### src/rtl/sb_mac16_pkg.sv
// sb_mac16_pkg -- select encodings and helpers shared by the MAC16 core.
// Encodings are 2-bit per adder half unless noted; the upper-operand select
// is a single bit per half.
package sb_mac16_pkg;

  // Upper adder operand (one bit per half)
  localparam logic       UPPER_Q       = 1'b0;  // accumulator register
  localparam logic       UPPER_CD      = 1'b1;  // C (top) / D (bottom)

  // Lower adder operand
  localparam logic [1:0] LOWER_AB      = 2'b00; // A (top) / B (bottom)
  localparam logic [1:0] LOWER_8X8     = 2'b01; // F (top) / G (bottom)
  localparam logic [1:0] LOWER_P       = 2'b10; // P high / P low
  localparam logic [1:0] LOWER_ZERO    = 2'b11;

  // Carry-in source
  localparam logic [1:0] CARRY_ZERO    = 2'b00;
  localparam logic [1:0] CARRY_ONE     = 2'b01;
  localparam logic [1:0] CARRY_CASCADE = 2'b10; // top only: bottom carry-out
  localparam logic [1:0] CARRY_CI      = 2'b11; // bottom treats 1x as ci

  // Output half source
  localparam logic [1:0] OUT_SUM       = 2'b00;
  localparam logic [1:0] OUT_Q         = 2'b01;
  localparam logic [1:0] OUT_8X8       = 2'b10;
  localparam logic [1:0] OUT_P         = 2'b11;

  // Widen a 16-bit operand to 32 bits, sign- or zero-extending.
  function automatic logic [31:0] ext16(input logic [15:0] v, input logic is_signed);
    return {{16{is_signed & v[15]}}, v};
  endfunction

endpackage

### src/rtl/mac16_addsub16.sv
// mac16_addsub16 -- 16-bit adder/subtractor with carry-in and carry-out.
// In subtract mode cin acts as borrow-in and cout reports borrow-out.
module mac16_addsub16 (
  input  logic        sub,
  input  logic [15:0] x,
  input  logic [15:0] y,
  input  logic        cin,
  output logic [15:0] sum,
  output logic        cout
);

  logic [16:0] res;

  // 17-bit result: bit 16 is carry on add and borrow on subtract
  always_comb begin
    if (sub) res = {1'b0, x} - {1'b0, y} - {16'd0, cin};
    else     res = {1'b0, x} + {1'b0, y} + {16'd0, cin};
  end

  assign sum  = res[15:0];
  assign cout = res[16];

endmodule

### src/rtl/sb_mac16_core.sv
// sb_mac16_core -- 16x16 multiply / dual 16-bit add-accumulate core.
// Optional feature: define MAC16_MODE8X8_EN to build the dual 8x8
// multipliers (F/G); without it F and G read as zero.
module sb_mac16_core
  import sb_mac16_pkg::*;
#(
  parameter logic [1:0] SIGNED        = 2'b00,
  parameter logic [3:0] IN_REG        = 4'b0000,
  parameter logic       MULT_REG      = 1'b0,
  parameter logic       MODE_8X8      = 1'b0,
  parameter logic [1:0] UPPERINPUT    = 2'b00,
  parameter logic [3:0] LOWERINPUT    = 4'b0000,
  parameter logic [3:0] CARRYSELECT   = 4'b0000,
  parameter logic [3:0] OUTPUT_SELECT = 4'b0000
) (
  input  logic        clk,
  input  logic        rst,
  input  logic        ce,
  input  logic [15:0] a,
  input  logic [15:0] b,
  input  logic [15:0] c,
  input  logic [15:0] d,
  input  logic [3:0]  ihold,
  input  logic [1:0]  ohold,
  input  logic [1:0]  oload,
  input  logic [1:0]  addsub,
  input  logic        ci,
  output logic        co,
  output logic [31:0] o
);

  // Operands indexed 3..0 = A,B,C,D to match IN_REG/ihold bit order
  logic [15:0] in_raw [4];
  logic [15:0] in_q   [4];

  assign in_raw[3] = a;
  assign in_raw[2] = b;
  assign in_raw[1] = c;
  assign in_raw[0] = d;

  for (genvar gi = 0; gi < 4; gi++) begin : g_in
    if (IN_REG[gi]) begin : g_reg
      logic [15:0] op_reg;
      // optional operand register, frozen while its hold bit is set
      always_ff @(posedge clk or posedge rst) begin
        if (rst)                    op_reg <= '0;
        else if (ce && !ihold[gi])  op_reg <= in_raw[gi];
      end
      assign in_q[gi] = op_reg;
    end else begin : g_comb
      assign in_q[gi] = in_raw[gi];
    end
  end

  // Multipliers
  logic [31:0] p_comb;
  logic [15:0] f_comb;
  logic [15:0] g_comb;

  assign p_comb = ext16(in_q[3], SIGNED[1]) * ext16(in_q[2], SIGNED[0]);

`ifdef MAC16_MODE8X8_EN
  assign f_comb = MODE_8X8 ? ({8'd0, in_q[3][15:8]} * {8'd0, in_q[2][15:8]}) : 16'd0;
  assign g_comb = MODE_8X8 ? ({8'd0, in_q[3][7:0]}  * {8'd0, in_q[2][7:0]})  : 16'd0;
`else
  assign f_comb = 16'd0;
  assign g_comb = 16'd0;
`endif

  logic [31:0] p_q;
  logic [15:0] f_q;
  logic [15:0] g_q;

  if (MULT_REG) begin : g_mreg
    logic [31:0] p_reg;
    logic [15:0] f_reg;
    logic [15:0] g_reg;
    // product pipeline stage
    always_ff @(posedge clk or posedge rst) begin
      if (rst) begin
        p_reg <= '0;
        f_reg <= '0;
        g_reg <= '0;
      end else if (ce) begin
        p_reg <= p_comb;
        f_reg <= f_comb;
        g_reg <= g_comb;
      end
    end
    assign p_q = p_reg;
    assign f_q = f_reg;
    assign g_q = g_reg;
  end else begin : g_mcomb
    assign p_q = p_comb;
    assign f_q = f_comb;
    assign g_q = g_comb;
  end

  // Adder operand and carry selection
  logic [15:0] q_top_reg, q_bot_reg;
  logic [15:0] x_top, y_top, x_bot, y_bot;
  logic [15:0] sum_top, sum_bot;
  logic        cin_top, cin_bot, co_top, co_bot;

  // upper operands: accumulator or C/D
  always_comb begin
    x_top = (UPPERINPUT[1] == UPPER_CD) ? in_q[1] : q_top_reg;
    x_bot = (UPPERINPUT[0] == UPPER_CD) ? in_q[0] : q_bot_reg;
  end

  // lower operands: raw operand, 8x8 product, 16x16 product half or zero
  always_comb begin
    case (LOWERINPUT[3:2])
      LOWER_AB:  y_top = in_q[3];
      LOWER_8X8: y_top = f_q;
      LOWER_P:   y_top = p_q[31:16];
      default:   y_top = 16'd0;
    endcase
    case (LOWERINPUT[1:0])
      LOWER_AB:  y_bot = in_q[2];
      LOWER_8X8: y_bot = g_q;
      LOWER_P:   y_bot = p_q[15:0];
      default:   y_bot = 16'd0;
    endcase
  end

  // carry-ins; the top half may chain from the bottom half's carry-out
  always_comb begin
    case (CARRYSELECT[3:2])
      CARRY_ZERO:    cin_top = 1'b0;
      CARRY_ONE:     cin_top = 1'b1;
      CARRY_CASCADE: cin_top = co_bot;
      default:       cin_top = ci;
    endcase
    case (CARRYSELECT[1:0])
      CARRY_ZERO: cin_bot = 1'b0;
      CARRY_ONE:  cin_bot = 1'b1;
      default:    cin_bot = ci;
    endcase
  end

  mac16_addsub16 u_add_bot (
    .sub  (addsub[0]),
    .x    (x_bot),
    .y    (y_bot),
    .cin  (cin_bot),
    .sum  (sum_bot),
    .cout (co_bot)
  );

  mac16_addsub16 u_add_top (
    .sub  (addsub[1]),
    .x    (x_top),
    .y    (y_top),
    .cin  (cin_top),
    .sum  (sum_top),
    .cout (co_top)
  );

  // accumulators: hold beats load, load beats the adder sum
  always_ff @(posedge clk or posedge rst) begin
    if (rst) begin
      q_top_reg <= '0;
      q_bot_reg <= '0;
    end else if (ce) begin
      if (!ohold[1]) q_top_reg <= oload[1] ? in_q[1] : sum_top;
      if (!ohold[0]) q_bot_reg <= oload[0] ? in_q[0] : sum_bot;
    end
  end

  // output half sources
  always_comb begin
    case (OUTPUT_SELECT[3:2])
      OUT_SUM: o[31:16] = sum_top;
      OUT_Q:   o[31:16] = q_top_reg;
      OUT_8X8: o[31:16] = f_q;
      default: o[31:16] = p_q[31:16];
    endcase
    case (OUTPUT_SELECT[1:0])
      OUT_SUM: o[15:0] = sum_bot;
      OUT_Q:   o[15:0] = q_bot_reg;
      OUT_8X8: o[15:0] = g_q;
      default: o[15:0] = p_q[15:0];
    endcase
  end

  assign co = co_top;

  // hold bits and the 8x8 mode flag are dead in some configurations
  logic unused_cfg;
  assign unused_cfg = ^{ihold, MODE_8X8};

endmodule

### config.mk
export PLATFORM = asap7
export DESIGN_NAME = sb_mac16_core
export DESIGN_NICKNAME = d
export VERILOG_FILES = /design/src/rtl/sb_mac16_pkg.sv /design/src/rtl/mac16_addsub16.sv /design/src/rtl/sb_mac16_core.sv
export SDC_FILE = /design/constraint.sdc
export NUM_CORES = 1
export LEC_CHECK = 0
export ABC_AREA = 1
export BUFFER_PORTS_ARGS = -buffer_cell BUFx4_ASAP7_75t_R
export CAP_MARGIN = 20
export CORE_MARGIN = 3
export CORE_UTILIZATION = 30
export CORNER = TC
export DETAILED_ROUTE_END_ITERATION = 7
export GPL_ROUTABILITY_DRIVEN = 0
export SLEW_MARGIN = 40
export SYNTH_ARGS = -nofsm -noshare
export SYNTH_HDL_FRONTEND = slang
export SYNTH_SLANG_ARGS = --single-unit
### constraint.sdc
# times in ps, capacitances in fF
create_clock -name clk -period 896 [get_ports clk]
set_input_delay 134.4 -clock clk [delete_from_list [all_inputs] [get_ports clk]]
set_output_delay 134.4 -clock clk [all_outputs]
set_load 1 [all_outputs]
==> results.py, run 1 <==
metrics = {
    "sta": {
        "final_layout_setup_total_negative_slack_ps": 0,
        "slew_violations": 0,
        "final-setup-viol-count": 0,
        "grt_setup_unrepaired": "no",
        "worst-slew-pin-transition_ps": 174.1,
        "worst_clock_skew_ps": 3.213,
        "period_minus_slack_ps": 672.5,
        "post-route-period-util_pct": 75.06,
        "hold_violations": 0,
        "slew_headroom_pct": 45.59,
        "max_freq_ghz": 1.487,
    },
    "power_and_ir_drop": {
        "internal_power_uw": 209.8,
        "sequentialPowerShare_pct": 15.9,
        "p_comb_share_pct": 76.0,
        "peak_supply_drop_mv": 1.422,
        "switchingPower_uw": 188.7,
        "power_density_mw_per_mm2": 4108,
        "clockPowerShare_pct": 8.1,
        "power.switching_fraction_pct": 47.35,
        "power.leakage_nw": 66.99,
    },
    "yosys": {
        "synth_top_cells_by_area": "DFFASRHQNx1 15%, OAI21x1 12%, NOR2x1 12%, XOR2x2 9.7%, AOI21x1 9.2%",
        "synth_area_leader_cell": "DFFASRHQNx1",
        "post-synth-top-count-cell": "INVx1",
        "number_of_storage_elements_in_the_synthesis_netlist": 32,
        "synth_cell_types": 30,
        "synth_seq_area_share_pct": 14.92,
        "synthesis.area_per_instance_um2": 0.1099,
        "yosys_warnings": 1,
        "post_synth_instance_area_um2": 81.33,
        "dominantRegCellSynth": "DFFASRHQNx1",
        "post-synth-top-area-fraction_pct": 14.92,
        "synth.top_cells.by_count": "126 x INVx1, 111 x NOR2x1, 84 x NAND2x1, 84 x OAI21x1, 64 x AOI21x1",
        "asyncSetResetFlopFracSynth_pct": 100.0,
        "cell_count_after_synthesis": 740,
    },
    "detailed_routing": {
        "m2_length_um": 768,
        "dr_iter_0_viols": 51,
        "post_detailed_route_drc_marker_count": 0,
        "route.m3.wl_um": 883,
        "detail_route.wirelength_um": 2011,
        "detailroute.via_count": 6127,
        "vias_per_cell": 6.176,
        "drt_first_pass_iters": 2,
        "route.antenna.remaining_nets": 0,
        "detailroute.wirelength.m4_um": 205,
        "avgRoutedWirePerCell_um": 2.027,
    },
    "clocking": {
        "ctsHtreeMaxLevel": 2,
        "clk_latency_ps": 57,
        "max-clock-path-buffers": 2,
        "cts_buffers": 5,
        "cts_tree": "done",
        "clk_transition_reported_paths_ps": 22,
        "postCtsResizedCells": 0,
        "post-cts-setup-buffers": 0,
        "cts_sinks": 32,
        "ctsHoldBuffers": 0,
        "clk_root_buffer_cell": "BUFx4",
    },
    "placement": {
        "placement.io_buffers": 105,
        "detailed_place_hpwl_um": 1785,
        "dp.cells": 984,
    },
    "final_layout": {
        "area_growth_pct": 19.33,
        "num_antenna_cells": 0,
        "post_layout_nonfiller_instances": 992,
        "nNetsFinal": 951,
        "layout-drive-gt1-share_pct": 29.01,
    },
    "setup_path": {
        "crit_path_max_fanout": 13,
        "number_of_buffers_and_inverters_on_the_critical_path": 5,
        "worst-endpoint-required_ps": 762,
        "endpoint_kind": "output port",
        "start_kind": "primary input",
        "worst-setup-path-type": "primary input to output port",
        "cell_with_the_biggest_individual_delay_on_the_critical_path": "NAND3x1",
        "critical-path-max-stage-delay_ps": 55,
        "timing.critical_path.max_delay_family": "simple AND/OR/NAND/NOR gates",
        "worstPathCellList": "BUFx4, INVx2, OAI21x1, NAND3x1, NAND2x1, INVx1, OAI21x1, NAND2x2, INVx1, NAND2x1, NOR2x1, AO21x1, XOR2x2, BUFx4",
        "worst-endpoint-arrival_ps": 538,
    },
    "die": {
        "num_io_pins": 111,
        "chipHeight_um": 22.46,
        "starting_density_of_the_core_pct": 30.58,
        "placement_rows": 60,
        "fp.dieArea_um2": 504.6,
        "fp.coreArea_um2": 265.9,
        "horizontal_die_dimension_um": 22.46,
    },
    "status": {
        "run_status": "complete, no violations",
    },
    "global_routing": {
        "first_pass_grt_wire_length_um": 3061,
        "grt.total_usage_pct": 4.783,
        "via_count_of_the_first_global_routing_pass": 5884,
        "grt_max_degree": 33,
        "grt.overflow.total": 0,
    },
    "flow_run": {
        "drv_cap": 0,
    },
    "worst_hold_path": {
        "timing.hold.worst.class": "flip-flop to flip-flop",
    },
}
final timing paths:
check	endpoint	from	cells after the start	slack (ps)
worst max register to register	q_bot_reg[10]$_DFFE_PP0P_	q_bot_reg[0]$_DFFE_PP0P_	11	556
worst min-delay path	q_top_reg[2]$_DFFE_PP0P_	q_top_reg[2]$_DFFE_PP0P_	1	65
min in group asynchronous	q_bot_reg[0]$_DFFE_PP0P_	rst	3	122
worst max-delay path	co	addsub[1]	14	223
max in group asynchronous	q_bot_reg[15]$_DFFE_PP0P_	rst	3	745
worst min register to register	q_top_reg[2]$_DFFE_PP0P_	q_top_reg[2]$_DFFE_PP0P_	1	65
cell families after synthesis:
logic type	share of synthesized area (%)
adder cells (fa/ha/maj)	1.631
XOR/XNOR	12.30
AND/OR/NAND/NOR	32.23
flip-flops	14.92
buffers and inverters	8.713
other	0.05378
AO/OA/AOI/OAI	30.15
layout by cell type, fill, tap and decap left out:
cell type,netlist,routed
AND3x1,5,5
XOR2x2,49,49
MAJx2,7,7
BUFx10,0,1
OAI22x1,11,11
XNOR2x1,3,3
OR2x2,9,9
BUFx2,15,1
AO22x1,8,8
TIEHIx1,1,32
BUFx4,0,110
INVx1,126,126
INVx3,1,2
FAx1,2,2
NOR3x1,4,4
NAND2x1,84,84
AO21x1,34,34
OR4x1,1,1
NAND2x2,5,5
AOI21x1,64,64
BUFx3,1,2
NOR2x2,10,10
BUFx6f,1,3
OA21x2,16,16
DFFASRHQNx1,32,32
XOR2x1,1,1
NAND3x1,17,17
OAI21x1,84,84
XNOR2x2,9,9
AND2x2,26,26
INVx2,3,3
NOR2x1,111,111
power by group through the flow:
stage / clock, mW / sequential, mW / combinational [mW]
detailed placement: 0 / 0.0645 / 0.307
finish: 0.0325 / 0.0632 / 0.303
global placement: 0 / 0.0644 / 0.306
floorplan: 0 / 0.0622 / 0.227
global route: 0.0346 / 0.0644 / 0.321
CTS: 0.0331 / 0.0635 / 0.308
per-stage QoR:
step                      total power, mW  utilization, %  area (um^2)  worst slack (ps)  hold slack (ps)
final                              0.3986           36.49        97.04             223.5            64.95
after global routing               0.4204           36.49        97.04             198.1            66.18
after CTS                          0.4045           36.49        97.04             220.6            64.94
after detailed placement           0.3713           36.17        96.18             220.6            65.01
after global placement             0.3703           36.00        95.75             222.6            64.91
after floorplan                    0.2894               -        82.68             295.8            60.68
layout make-up:
type                            count  area (um^2)
Sequential cell                    32        12.13
Clock inverter                      1      0.07290
Tie cell                           32        1.400
Tap cell                          120        3.499
Inverter                          130        5.759
Multi-Input combinational cell    560        62.07
Clock buffer                        7       0.7873
Timing Repair Buffer              110        11.33
Fill cell                        1425        168.9
routing by layer:
layer / part of all wire [%] / track usage [%] / up-vias
M1: - / - / 2560
M2: 38 / 9.899 / 3279
M3: 44 / 8.775 / 213
M4: 10 / 2.555 / 73
M5: 7.6 / 2.300 / 2
M6: 0 / 0 / 0
M7: 0 / 0 / -
Power figures use the tool's default switching activity.
==> run 2: changes to the inputs <==
- clock period: 896 -> 540 ps (I/O delays scaled with it)
==> results.py, run 2 (synthesis gave the netlist of run 1 again) <==
metrics = {
    "sta": {
        "worst-slew-pin-transition_ps": 172.2,
        "hold_violations": 0,
        "slew_headroom_pct": 46.19,
        "max_freq_ghz": 1.921,
        "final-setup-viol-count": 0,
        "post-route-period-util_pct": 96.41,
        "slew_violations": 0,
        "timing.final.ws_setup_ps": 19.40,
        "worst_clock_skew_ps": 3.709,
        "worst_hold_slack_after_final_layout_ps": 51.40,
        "period_minus_slack_ps": 520.6,
    },
    "setup_path": {
        "cell_with_the_biggest_individual_delay_on_the_critical_path": "AO21x1",
        "worstPathCellList": "BUFx4, NOR2x1, NAND2x1, OAI21x1, BUFx6f, BUFx6f, NAND3x1, AOI21x1, NOR2x2, AOI21x1, INVx1, AO21x1, AOI21x1, NAND2x1, AND2x2, BUFx4",
        "worst-endpoint-arrival_ps": 440,
        "crit_path_max_fanout": 5,
        "timing.critical_path.mode_cell": "AOI21x1",
        "worst-setup-path-type": "primary input to output port",
        "worst-r2r-setup-slack_ps": 199,
        "worst_r2r_path_depth": 11,
        "start_kind": "primary input",
        "critical-path-max-stage-delay_ps": 31,
        "endpoint_kind": "output port",
        "worst-endpoint-required_ps": 459,
    },
    "final_layout": {
        "layout_common_cells": "126 x INVx1, 110 x BUFx4, 109 x NOR2x1",
        "area_growth_pct": 20.76,
        "layout-drive-gt1-share_pct": 30.19,
        "num_antenna_cells": 0,
        "nNetsFinal": 960,
        "most_frequent_standard_cell_in_the_layout_excluding_fill_and_tap_cells": "INVx1",
    },
    "clocking": {
        "cts_tree": "done",
        "cts_sinks": 32,
        "cts_buffers": 5,
        "ctsHoldBuffers": 0,
        "clk_latency_ps": 57,
        "max-clock-path-buffers": 2,
        "clk_root_buffer_cell": "BUFx4",
        "clk_transition_reported_paths_ps": 22,
        "ctsHtreeMaxLevel": 2,
    },
    "power_and_ir_drop": {
        "power_density_mw_per_mm2": 6796,
        "peak_supply_drop_mv": 2.400,
        "p_total_uw": 667.5,
        "power.leakage_nw": 68.27,
    },
    "global_routing": {
        "first_pass_grt_wire_length_um": 3112,
        "via_count_of_the_first_global_routing_pass": 5941,
        "grt_max_degree": 33,
        "grt.total_usage_pct": 4.832,
        "grt.overflow.total": 0,
    },
    "detailed_routing": {
        "m2_length_um": 774,
        "vias_per_cell": 6.179,
        "avgRoutedWirePerCell_um": 2.036,
        "detailroute.wirelength.m4_um": 224,
        "route.m3.wl_um": 885,
        "route.antenna.remaining_nets": 0,
        "detail_route.wirelength_um": 2038,
        "dr_iter_0_viols": 78,
        "detailroute.via_count": 6185,
        "drt_first_pass_iters": 3,
        "post_detailed_route_drc_marker_count": 0,
    },
    "placement": {
        "placement.io_buffers": 105,
        "detailed_place_hpwl_um": 1790,
        "placement.setup.worst_slack_ps": 2.798,
    },
    "die": {
        "fp.coreArea_um2": 265.9,
        "num_io_pins": 111,
        "starting_density_of_the_core_pct": 30.58,
        "placement_rows": 60,
        "chipHeight_um": 22.46,
        "fp.dieArea_um2": 504.6,
        "horizontal_die_dimension_um": 22.46,
    },
    "flow_run": {
        "drv_cap": 0,
    },
    "worst_hold_path": {
        "timing.hold.worst.class": "primary input to flip-flop",
        "hold_depth": 3,
    },
    "status": {
        "run_status": "complete, no violations",
    },
}
==> run 2: area by class of cell <==
cell class / instances / area, um^2
Sequential cell: 32 / 12.13
Fill cell: 1376 / 167.7
Inverter: 130 / 5.759
Tie cell: 32 / 1.400
Tap cell: 120 / 3.499
Clock buffer: 7 / 0.8602
Clock inverter: 1 / 0.07290
Timing Repair Buffer: 119 / 12.12
Multi-Input combinational cell: 560 / 62.37
==> run 2: where the power goes <==
| group | total [mW] | internal, mW | switching (mW) |
|---|---|---|---|
| Combinational | 0.506 | 0.240 | 0.266 |
| Clock | 0.0562 | 0.0298 | 0.0265 |
| Sequential | 0.105 | 0.0831 | 0.0219 |
==> run 2: critical path, delay by kind of cell <==
kind | cells | cell delay (ps)
compound gates | 5 | 127
simple gates | 6 | 108
buf+inv | 5 | 119
==> run 2: through the flow <==
step	util, %	setup TNS (ps)	area (um^2)	cells
2_1_floorplan	-	0	82.68	771
5_1_grt	36.93	-1.355	98.21	1001
4_1_cts	36.63	0	97.41	996
3_3_place_gp	36.28	0	96.48	988
3_5_place_dp	36.28	0	96.48	988
6_report	36.93	0	98.21	1001
==> run 2: final timing paths <==
path,end,start
setup / recovery,o[29],a[4]
hold / removal,q_bot_reg[8]$_DFFE_PP0P_,d[8]
setup reg to reg,q_bot_reg[10]$_DFFE_PP0P_,q_bot_reg[0]$_DFFE_PP0P_
hold reg to reg,q_top_reg[2]$_DFFE_PP0P_,q_top_reg[2]$_DFFE_PP0P_
max in group asynchronous,q_bot_reg[5]$_DFFE_PP0P_,rst
min in group asynchronous,q_top_reg[0]$_DFFE_PP0P_,rst
==> run 2: routing by layer <==
layer	up-vias	global-route usage, %	share of wire (%)
M3	229	8.688	43
M2	3297	10.06	38
M1	2578	-	-
M7	-	0	0
M5	2	2.284	7.6
M6	0	0	0
M4	79	2.784	11
==> run 2: what timing repair did <==
item                                    in CTS  in global routing
gates resized for setup                      0                  4
endpoints found under the setup margin       0                  4
setup buffers                                0                  5
